$ cat src/rtl/sum_tx_pkg.sv
// Shared types and constants for the sum_tx serial adder transmitter.
// Build option: define SUM_TX_PARITY_EN to add an even-parity bit.
package sum_tx_pkg;

    localparam int DATA_BITS        = 8;
    localparam int FRAME_BITS_NOPAR = 10;
    localparam int FRAME_BITS_PAR   = 11;

`ifdef SUM_TX_PARITY_EN
    localparam int FRAME_BITS = FRAME_BITS_PAR;

    typedef enum logic [2:0] {
        IDLE,
        START,
        DATA,
        PARITY,
        STOP
    } state_t;
`else
    localparam int FRAME_BITS = FRAME_BITS_NOPAR;

    typedef enum logic [2:0] {
        IDLE,
        START,
        DATA,
        STOP
    } state_t;
`endif

    // 9-bit sum: bit 8 is the carry-out
    function automatic logic [8:0] add9(
        input logic [7:0] x,
        input logic [7:0] y
    );
        return {1'b0, x} + {1'b0, y};
    endfunction

endpackage

$ cat src/rtl/sum_tx_baud.sv
// Bit-period counter for sum_tx: counts 0..CLKS_PER_BIT-1 while enabled
// and pulses bit_done on the last cycle of every bit.
module sum_tx_baud #(
    parameter int CLKS_PER_BIT = 4
) (
    input  logic clk,
    input  logic rst,
    input  logic en,
    output logic bit_done
);

    localparam int CW =
        (CLKS_PER_BIT > 1) ? $clog2(CLKS_PER_BIT) : 1;
    localparam logic [CW-1:0] LAST = CW'(CLKS_PER_BIT - 1);

    logic [CW-1:0] cnt;

    // Free-run while a frame is active, held at zero otherwise
    always_ff @(posedge clk or posedge rst) begin
        if (rst) begin
            cnt <= '0;
        end else if (!en || cnt == LAST) begin
            cnt <= '0;
        end else begin
            cnt <= cnt + 1'b1;
        end
    end

    assign bit_done = en && (cnt == LAST);

endmodule

$ cat src/rtl/sum_tx.sv
// Adds two bytes and transmits the sum as a UART-style frame.
// Build option: SUM_TX_PARITY_EN inserts an even-parity bit before STOP.
module sum_tx
    import sum_tx_pkg::*;
#(
    parameter int CLKS_PER_BIT = 4
) (
    input  logic       clk,
    input  logic       rst,
    input  logic [7:0] a,
    input  logic [7:0] b,
    input  logic       in_valid,
    output logic       in_ready,
    output logic       txd,
    output logic       busy,
    output logic       overflow
);

    state_t     state;
    state_t     state_next;
    logic [7:0] shreg;
    logic [2:0] bit_idx;
    logic       ready_q;
    logic       bit_done;
    logic       accept;
    logic       active;
    logic [8:0] sum9;
`ifdef SUM_TX_PARITY_EN
    logic       par_q;
`endif

    assign active = (state != IDLE);
    assign accept = in_valid && ready_q && (state == IDLE);
    assign sum9   = add9(a, b);

    sum_tx_baud #(
        .CLKS_PER_BIT(CLKS_PER_BIT)
    ) u_baud (
        .clk     (clk),
        .rst     (rst),
        .en      (active),
        .bit_done(bit_done)
    );

    // State register
    always_ff @(posedge clk or posedge rst) begin
        if (rst) begin
            state <= IDLE;
        end else begin
            state <= state_next;
        end
    end

    // Next-state and line/handshake outputs
    always_comb begin
        state_next = state;
        txd        = 1'b1;
        busy       = 1'b1;
        in_ready   = 1'b0;
        unique case (state)
            IDLE: begin
                busy     = 1'b0;
                in_ready = ready_q;
                if (accept) state_next = START;
            end
            START: begin
                txd = 1'b0;
                if (bit_done) state_next = DATA;
            end
            DATA: begin
                txd = shreg[0];
                if (bit_done && bit_idx == 3'd7) begin
`ifdef SUM_TX_PARITY_EN
                    state_next = PARITY;
`else
                    state_next = STOP;
`endif
                end
            end
`ifdef SUM_TX_PARITY_EN
            PARITY: begin
                txd = par_q;
                if (bit_done) state_next = STOP;
            end
`endif
            STOP: begin
                txd = 1'b1;
                if (bit_done) state_next = IDLE;
            end
            default: begin
                state_next = IDLE;
            end
        endcase
    end

    // Operand capture, data shifting and post-reset ready qualifier
    always_ff @(posedge clk or posedge rst) begin
        if (rst) begin
            ready_q  <= 1'b0;
            shreg    <= '0;
            bit_idx  <= '0;
            overflow <= 1'b0;
`ifdef SUM_TX_PARITY_EN
            par_q    <= 1'b0;
`endif
        end else begin
            ready_q <= 1'b1;
            if (accept) begin
                shreg    <= sum9[7:0];
                overflow <= sum9[8];
                bit_idx  <= '0;
`ifdef SUM_TX_PARITY_EN
                par_q    <= ^sum9[7:0];
`endif
            end else if (state == DATA && bit_done) begin
                shreg   <= shreg >> 1;
                bit_idx <= bit_idx + 3'd1;
            end
        end
    end

endmodule
$ cat config.mk
export PLATFORM = ihp-sg13g2
export DESIGN_NAME = sum_tx
export DESIGN_NICKNAME = d
export VERILOG_FILES = /design/src/rtl/sum_tx_pkg.sv /design/src/rtl/sum_tx_baud.sv /design/src/rtl/sum_tx.sv
export SDC_FILE = /design/constraint.sdc
export NUM_CORES = 1
export LEC_CHECK = 0
export BUFFER_PORTS_ARGS = -buffer_cell sg13g2_buf_1
export CELL_PAD_IN_SITES_DETAIL_PLACEMENT = 0
export CELL_PAD_IN_SITES_GLOBAL_PLACEMENT = 1
export CORE_MARGIN = 24
export CORE_UTILIZATION = 44
export DETAILED_ROUTE_END_ITERATION = 10
export PLACE_DENSITY_LB_ADDON = 0.1
export SLEW_MARGIN = 0
export SYNTH_ARGS = -nofsm -noshare
export SYNTH_HDL_FRONTEND = slang
export SYNTH_SLANG_ARGS = --single-unit
$ cat constraint.sdc
create_clock -name clk -period 1.16 [get_ports clk]
set_input_delay 0.058 -clock clk [delete_from_list [all_inputs] [get_ports clk]]
set_output_delay 0.058 -clock clk [all_outputs]
set_load 0.005 [all_outputs]
==> results of run 1 <==
==> sequential cells by signal, indices dropped and copies added, names as in the netlist <==
signal,flops
bit_idx,3
overflow,1
ready_q,1
shreg,8
state,2
u_baud.cnt,2
==> Yosys cell counts, drive strengths merged <==
| cell | count | area, um^2 |
|---|---|---|
| a21o | 5 | 63.5 |
| nor3 | 3 | 27.2 |
| tiehi | 1 | 7.26 |
| nand3 | 7 | 63.5 |
| nor4 | 3 | 32.7 |
| nand4 | 4 | 43.5 |
| or2 | 1 | 9.07 |
| buf | 6 | 102 |
| xor2 | 4 | 58.1 |
| nand2 | 13 | 94.3 |
| or3 | 1 | 12.7 |
| o21ai | 15 | 136 |
| a221oi | 4 | 58.1 |
| a21oi | 6 | 54.4 |
| or4 | 1 | 14.5 |
| xnor2 | 13 | 189 |
| a22oi | 2 | 21.7 |
| mux2 | 8 | 147 |
| and3 | 3 | 38.1 |
| and2 | 2 | 18.1 |
| dfrbpq | 17 | 833 |
| nand2b | 5 | 50.8 |
| inv | 7 | 38.1 |
| nor2 | 14 | 109 |
==> layout make-up <==
| class | count | share of cell area (%) |
|---|---|---|
| clock inverter | 3 | 0.665 |
| multi-input combinational | 114 | 50.5 |
| sequential | 17 | 33.9 |
| timing repair buffer | 34 | 10.1 |
| inverter | 7 | 1.55 |
| tie | 1 | 0.295 |
| clock buffer | 5 | 2.95 |
==> power by group <==
group	switching (mW)	internal, mW
sequential	0.109	1.13
combinational	0.301	0.307
clock	0.135	0.166
total	0.545	1.61
==> logic make-up (layout without fill, tap and decap cells) <==
logic type,count (synthesis),count (layout)
mux,8,8
xor+xnor,17,17
other cells,1,1
simple gates,57,57
buf+inv,13,49
flops,17,17
compound gates,32,32
==> metal layers <==
metal   vias up  global-route usage [%]  wire (um)
Metal5        -                       0          0
Metal4        0                       0        126
Metal3       11                    6.08       1610
Metal2      450                    10.3       2000
Metal1      591                       -          -
==> path summary, 6_finish.rpt <==
kind | slack (ns) | endpoint | depth (start not counted)
worst max-delay path | 0.12 | shreg[1] | 6
worst min-delay path | 0.10 | shreg[1] | 2
worst max register to register | 0.12 | shreg[1] | 6
worst min register to register | 0.29 | u_baud.cnt[0] | 1
max in group asynchronous | 0.76 | overflow | 3
min in group clk | 0.12 | shreg[0] | 3
==> stage by stage <==
stage / utilization [%] / std cells
after floorplan: - / 145
after global placement: 49.0 / 173
after detailed placement: 49.0 / 173
after CTS: 50.8 / 181
after global routing: 50.8 / 181
final: 50.8 / 181
==> what timing repair did <==
| item | CTS | global route |
|---|---|---|
| setup buffers | 0 | 0 |
| resized for setup | 0 | 1 |
| endpoints found under the setup margin | 0 | 1 |
| hold buffers | 0 | 0 |
==> qor.yml, run 1 <==
synthesis:
  synth_nets: 164
  synth_compound_area_share_pct: 15.0
  ys_warn_count: 1
  syn_area_per_cell_um2: 15.3
  syn-instance-count: 145
  synth_comb_area_leader: "simple AND/OR/NAND/NOR gates"
  ys_ff_latch: 17
  syn_area_mm2: 0.00222
  yosysSeqAreaShare_pct: 37.5
  synth-xor-area-share_pct: 11.1
  synthDistinctLibCells: 30
  yosys.area_share.simple_pct: 23.1
  synthMuxAreaShare_pct: 6.62
critical_path:
  path_class: "flip-flop to flip-flop"
  cp.arrival_ns: 1.10
  critical_path.startpoint: "state[0]"
  start_kind: "flip-flop"
  cp.required_ns: 1.22
  path_buf_inv: 1
  cp-end-kind: "flip-flop"
  cp_slowest_cell: "dfrbpq_1"
  crit_fanout: 6
  crit_chain: "nand2b_2 > nor2_2 > buf_2 > mux2_1 > nand2_1 > o21ai_1"
  cp_slowest_stage_delay_ns: 0.22
  cp_top_family: "simple AND/OR/NAND/NOR gates"
  r2r-start: "state[0]"
final_layout:
  area.growth.synth_to_final_pct: 10.6
  layout_commonest_cell: "buf_1"
  num_antenna_cells: 0
  ff_latch_area_um2: 833
  most-common-layout-cells: "33 x buf_1, 17 x dfrbpq_1, 15 x o21ai_1"
  fin_nets: 199
  multi_input_area_mm2: 0.00124
  drive_above_1_share_pct: 6.08
  final_cell_area_mm2: 0.00246
  n_fill_cell: 290
sta:
  finalHoldViolations: 0
  fin_ws_ns: 0.122
  finalSetupTns_ns: 0
  fmax_ghz: 0.964
  slew_viol_final: 0
  period_share_pct: 89.5
  min_period_ns: 1.04
  fin_skew_ns: 0.00457
  tightest_slew_ns: 0.266
  drv_fanout: 0
  rsz0062_at_grt: "false"
  final-setup-viol-count: 0
  fin_hold_ws_ns: 0.101
  slew_headroom_pct: 89.4
clocking:
  tritoncts: "built"
  clkLatencyLatePin_ns: 0.18
  cts_made_buffers: 5
  path_clk_slew_ns: 0.04
  cts_buffer_depth: 2
  cts_sinks: 17
  root_buffer: "buf_4"
  h-tree-depth: 2
global_route:
  grt_usage_pct: 3.96
  grt_overflow_total: 0
  antenna_found_initial: 0
  grt_pass1_wl_um: 6130
  grt_max_degree: 9
  grt_pass1_vias: 1059
place:
  io_buffers: 22
  place_hpwl_um: 3050
  post-place-ws_ns: 0.123
  routabilityCongestion: 0.476
  placed_cell_area_mm2: 0.00237
floorplan:
  io_pins: 23
  n_tap_cell: 0
  core_mm2: 0.00483
  die_h_um: 119
  die_w_um: 119
  rows: 18
  start_util_pct: 45.9
  dieArea_mm2: 0.0142
power_and_ir_drop:
  vdd_drop_max_v: 0.00269
  p_leak_nw: 158
  total_power_mw: 2.15
  p_per_area_mw_per_mm2: 877
routing:
  num_vias: 1052
  viasPerCell: 5.81
  route.antenna.remaining_nets: 0
  drc: 0
  wl_per_cell_um: 20.6
  drt_iter0_markers: 36
  wl_um: 3740
  drt_pre_antenna_iters: 4
status:
  outcome: "finished clean"
hold_path:
  hold_path_class: "input port to async pin"
run:
  max-cap-violations: 0
Power figures use the tool's default switching activity.
==> inputs of run 2 (changes only) <==
- SETUP_SLACK_MARGIN: default -> 0.5
- TNS_END_PERCENT: default -> 30
- clock period: 1.16 -> 1.1 ns (I/O delays scaled with it)
==> run 2 against run 1 <==
Against the previous run:
- sequential power increased by 6%
- via count up 4.4%
- sequential cell count unchanged
- largest cell class unchanged
- final cell count up 7.2%
==> qor.yml, run 2 (synthesized netlist as in run 1, its figures left out) <==
status:
  outcome: "finished clean"
final_layout:
  num_antenna_cells: 0  # unchanged
  fin_nets: 212  # +6.5%
  final_cell_area_mm2: 0.00261  # +6.4%
  area.growth.synth_to_final_pct: 17.6
  reg_top3: "shreg: 8 flops, bit_idx: 3 flops"
  finalCoreUtilization_pct: 54.1  # +3.2 points
  drive_above_1_share_pct: 10.8  # +4.7 points
  largest_reg_flops: 8  # unchanged
  layoutNonFillerInstCount: 194  # +7.2%
  layout_commonest_cell: "buf_1"
  most-common-layout-cells: "42 x buf_1, 15 x o21ai_1, 14 x dfrbpq_1"
  top_register: "shreg"
routing:
  wl_metal3_um: 1540  # -3.9%
  drc: 0  # unchanged
  drt_iter0_markers: 17  # -53%
  wl_per_cell_um: 19.6  # -5.3%
  viasPerCell: 5.66  # -2.6%
  wl_metal4_um: 85  # -33%
  route.antenna.remaining_nets: 0  # unchanged
  drt_pre_antenna_iters: 4  # unchanged
  num_vias: 1098  # +4.4%
  wl_metal2_um: 2160  # +8.0%
  wl_um: 3790  # +1.6%
power_and_ir_drop:
  p_leak_nw: 145  # -8.6%
  vdd_drop_max_v: 0.0108  # +300%
  p_per_area_mw_per_mm2: 904  # +3.1%
  total_power_mw: 2.36  # +9.6%
global_route:
  antenna_found_initial: 0  # unchanged
  grt_max_degree: 9  # unchanged
  grt_pass1_vias: 1126  # +6.3%
  grt_usage_pct: 4.04  # +0.087 points
  grt_overflow_total: 0  # unchanged
  grt_pass1_wl_um: 6380  # +4.1%
sta:
  final-setup-viol-count: 0  # unchanged
  tightest_slew_ns: 0.270  # +0.00408 ns
  fin_ws_ns: 0.181  # +0.0592 ns
  period_share_pct: 83.5  # -6.0 points
  slew_headroom_pct: 89.2  # -0.16 points
  slew_viol_final: 0  # unchanged
  drv_fanout: 0  # unchanged
  min_period_ns: 0.919  # -0.119 ns
  finalHoldViolations: 0  # unchanged
  fin_skew_ns: 0.00374  # -0.000830 ns
  rsz0062_at_grt: "true"
  finalSetupTns_ns: 0  # unchanged
  fmax_ghz: 1.09  # +13%
  fin_hold_ws_ns: 0.112  # +0.0107 ns
critical_path:
  cp-end-kind: "flip-flop"
  cp.arrival_ns: 0.98  # -0.12 ns
  reg2reg_setup_slack_ns: 0.18  # +0.06 ns
  start_kind: "flip-flop"
  crit_fanout: 6  # unchanged
  cp.required_ns: 1.17  # -0.05 ns
  cp_slowest_cell: "dfrbpq_2"
  crit_chain: "nor2_2 > and3_2 > buf_8 > nand3_1 > a21oi_2 > nor4_2"
  path_class: "flip-flop to flip-flop"
  cp_slowest_stage_delay_ns: 0.20  # -0.02 ns
floorplan:
  core_mm2: 0.00483  # unchanged
  n_tap_cell: 0  # unchanged
  dieArea_mm2: 0.0142  # unchanged
  rows: 18  # unchanged
  die_w_um: 119  # unchanged
  start_util_pct: 45.9  # unchanged
  io_pins: 23  # unchanged
  die_h_um: 119  # unchanged
clocking:
  h-tree-depth: 2  # unchanged
  cts_sinks: 17  # unchanged
  cts_made_buffers: 5  # unchanged
  ctsHoldBuffers: 0  # unchanged
  path_clk_slew_ns: 0.04  # about the same
  root_buffer: "buf_4"
  clkLatencyLatePin_ns: 0.18  # about the same
  cts_buffer_depth: 2  # unchanged
  tritoncts: "built"
run:
  max-cap-violations: 0  # unchanged
place:
  place_hpwl_um: 3100  # +1.7%
  routabilityCongestion: 0.475  # -0.15%
  placed_cells: 175  # +1.2%
  placed_cell_area_mm2: 0.00239  # +0.77%
  post-place-ws_ns: 0.0797  # -0.0430 ns
  io_buffers: 22  # unchanged
hold_path:
  hold_path_class: "input port to async pin"
==> run 2: timing repair <==
action,in CTS,in global routing
gates resized for setup,7,5
setup endpoints to repair,17,17
pin swaps,9,5
setup buffers,8,3
==> run 2: routing by layer <==
| layer | up-vias | part of all wire, % | track usage [%] |
|---|---|---|---|
| Metal5 | - | 0 | 0 |
| Metal3 | 14 | 41 | 5.95 |
| Metal4 | 0 | 2.2 | 0 |
| Metal2 | 468 | 57 | 10.8 |
| Metal1 | 616 | - | - |
==> run 2: report_power, final <==
part	internal, mW	switching, mW	total (mW)
sequential	1.21	0.110	1.32
combinational	0.386	0.338	0.725
clock	0.175	0.144	0.319
total	1.77	0.592	2.36
==> run 2: final cells by class <==
class | count | area, um^2
Sequential cell | 17 | 838
Multi-Input combinational cell | 114 | 1260
Tie cell | 1 | 7.26
Timing Repair Buffer | 47 | 379
Clock inverter | 3 | 16.3
Fill cell | 308 | 2220
Clock buffer | 5 | 72.6
Inverter | 7 | 38.1
==> run 2: final timing paths <==
path | cells after the start | start | end
worst max-delay path | 6 | state[1] | shreg[5]
worst min-delay path | 2 | rst | shreg[2]
worst max register to register | 6 | state[1] | shreg[5]
worst min register to register | 1 | u_baud.cnt[0] | u_baud.cnt[0]
max in group asynchronous | 3 | rst | ready_q
min in group clk | 3 | b[7] | overflow
==> run 2: critical path: cells and delay by family, from the launching register on <==
kind	cells	cell delay [ns]
simple gates	4	0.41
flops	1	0.20
compound gates	1	0.10
buf+inv	1	0.09
==> inputs of run 3 (changes only) <==
- clock period: 1.1 -> 0.9 ns (I/O delays scaled with it)
==> run 3 against run 2 <==
Against the previous run:
- the run now ends with negative setup slack unresolved
- power rose by 26%
- worst setup slack got worse by 0.21 ns
- combinational power rose by 36%
- clock skew rose by 0.0014 ns
- largest power group unchanged
- via count rose by 2.9%
- non-clock buffer count rose by 11
==> qor.yml, run 3 (synthesized netlist as in run 1, its figures left out) <==
place:
  place_hpwl_um: 3290  # +6.0%
  routabilityCongestion: 0.475  # about the same
  io_buffers: 22  # unchanged
  post-place-ws_ns: -0.0700  # -0.150 ns
clocking:
  ctsHoldBuffers: 0  # unchanged
  cts_sinks: 17  # unchanged
  cts_made_buffers: 5  # unchanged
  h-tree-depth: 2  # unchanged
  path_clk_slew_ns: 0.04  # about the same
  cts_buffer_depth: 2  # unchanged
  root_buffer: "buf_4"
  clkLatencyLatePin_ns: 0.19  # about the same
  tritoncts: "built"
final_layout:
  top_register: "shreg"
  most-common-layout-cells: "48 x buf_1, 15 x o21ai_1, 14 x dfrbpq_1"
  layout_commonest_cell: "buf_1"
  finalCoreUtilization_pct: 56.1  # +2.0 points
  fin_nets: 223  # +5.2%
  drive_above_1_share_pct: 13.7  # +2.8 points
  num_antenna_cells: 0  # unchanged
  largest_reg_flops: 8  # unchanged
  reg_top3: "shreg: 8 flops, bit_idx: 3 flops"
  area.growth.synth_to_final_pct: 22.1
routing:
  num_vias: 1130  # +2.9%
  drc: 0  # unchanged
  viasPerCell: 5.51  # -2.6%
  wl_um: 4080  # +7.6%
  route.antenna.remaining_nets: 0  # unchanged
  drt_pre_antenna_iters: 4  # unchanged
  wl_per_cell_um: 19.9  # +1.8%
  drt_iter0_markers: 54  # +37
status:
  outcome: "finished with violations"
  violations: "negative setup slack"
critical_path:
  start_kind: "flip-flop"
  reg2reg_setup_slack_ns: -0.03  # -0.21 ns
  cp_slowest_stage_delay_ns: 0.20  # about the same
  cp.arrival_ns: 1.00  # +0.02 ns
  path_class: "flip-flop to flip-flop"
  crit_fanout: 4  # -2
  cp-end-kind: "flip-flop"
  r2r-start: "state[0]"
  critical_path.startpoint: "state[0]"
  cp.required_ns: 0.97  # -0.20 ns
  cp_slowest_cell: "dfrbpq_2"
  crit_top_cell: "o21ai_1"
  crit_chain: "nand2b_2 > buf_1 > o21ai_1 > mux2_2 > o21ai_1 > a21o_1"
sta:
  fin_skew_ns: 0.00512  # +0.00138 ns
  rsz0062_at_grt: "true"
  period_share_pct: 104  # +20 points
  fmax_ghz: 1.07  # -1.4%
  drv_fanout: 0  # unchanged
  finalHoldViolations: 0  # unchanged
  min_period_ns: 0.932  # +0.0134 ns
  slew_viol_final: 0  # unchanged
  slew_headroom_pct: 90.2  # +0.96 points
  tightest_slew_ns: 0.246  # -0.0240 ns
  fin_ws_ns: -0.0320  # -0.213 ns
  final-setup-viol-count: 7  # +7
global_route:
  grt_usage_pct: 4.35  # +0.30 points
  grt_pass1_vias: 1189  # +5.6%
  grt_max_degree: 9  # unchanged
  grt_overflow_total: 0  # unchanged
  antenna_found_initial: 0  # unchanged
  grt_pass1_wl_um: 6810  # +6.8%
floorplan:
  rows: 18  # unchanged
  io_pins: 23  # unchanged
  core_mm2: 0.00483  # unchanged
  die_h_um: 119  # unchanged
  start_util_pct: 45.9  # unchanged
  dieArea_mm2: 0.0142  # unchanged
  die_w_um: 119  # unchanged
  n_tap_cell: 0  # unchanged
power_and_ir_drop:
  p_leak_nw: 142  # -1.7%
  vdd_drop_max_v: 0.00546  # -49%
  p_per_area_mw_per_mm2: 1100  # +22%
hold_path:
  hold_path_class: "input port to flip-flop"
  min_from: "b[7]"
run:
  max-cap-violations: 0  # unchanged
==> run 3: changes by cell type in the layout (fill, tap and decap cells not counted), sizes merged <==
cell	previous run	this run
buf	52	63
==> run 3: where the power goes <==
| group | switching (mW) | internal, mW |
|---|---|---|
| registers | 0.132 | 1.48 |
| clock network | 0.176 | 0.214 |
| logic | 0.461 | 0.524 |
| total | 0.768 | 2.21 |
==> run 3: path summary, 6_finish.rpt <==
kind,endpoint,cells past startpoint
min in group asynchronous,shreg[2],2
min reg2reg,overflow,2
max,shreg[7],6
min,overflow,3
max reg2reg,shreg[7],6
max in group asynchronous,u_baud.cnt[1],3
==> run 3: metal layers <==
layer / wire, um / part of all wire [%] / vias up / global-route usage [%]
Metal1: - / - / 643 / -
Metal2: 2490 / 61 / 474 / 11.8
Metal3: 1560 / 38 / 13 / 6.25
Metal4: 36 / 0.88 / 0 / 0
Metal5: 0 / 0 / - / 0
==> run 3: cell type report <==
| class | count | area (um^2) |
|---|---|---|
| fill | 293 | 2120 |
| multi-input combinational | 114 | 1260 |
| sequential | 17 | 838 |
| timing repair buffer | 58 | 479 |
| clock buffer | 5 | 72.6 |
| inverter | 7 | 38.1 |
| clock inverter | 3 | 16.3 |
| tie | 1 | 7.26 |
==> run 3: stage by stage <==
stage / instances / hold slack, ns / area (um^2) / total power, mW / setup TNS [ns]
finish: 205 / 0.108 / 2710 / 2.98 / -0.0896
global route: 205 / 0.126 / 2710 / 3.20 / -0.886
CTS: 202 / 0.106 / 2670 / 2.98 / -0.343
detailed placement: 191 / 0.290 / 2530 / 2.52 / -0.414
global placement: 191 / 0.283 / 2530 / 2.48 / -0.143
floorplan: 145 / 0.184 / 2230 / 2.21 / -0.102
==> run 3: worst max-delay path: cells and delay by family, from the launching register on <==
family | cells | cell delay [ns]
AND/OR/NAND/NOR | 1 | 0.13
flip-flops | 1 | 0.20
multiplexers | 1 | 0.14
buffers and inverters | 1 | 0.08
AO/OA/AOI/OAI | 3 | 0.28
==> run 3: repair_timing <==
item | CTS | global route
setup buffers | 3 | 3
setup endpoints to repair | 34 | 20
gates resized for setup | 9 | 7
pin swaps | 6 | 6
gates cloned | 0 | 0
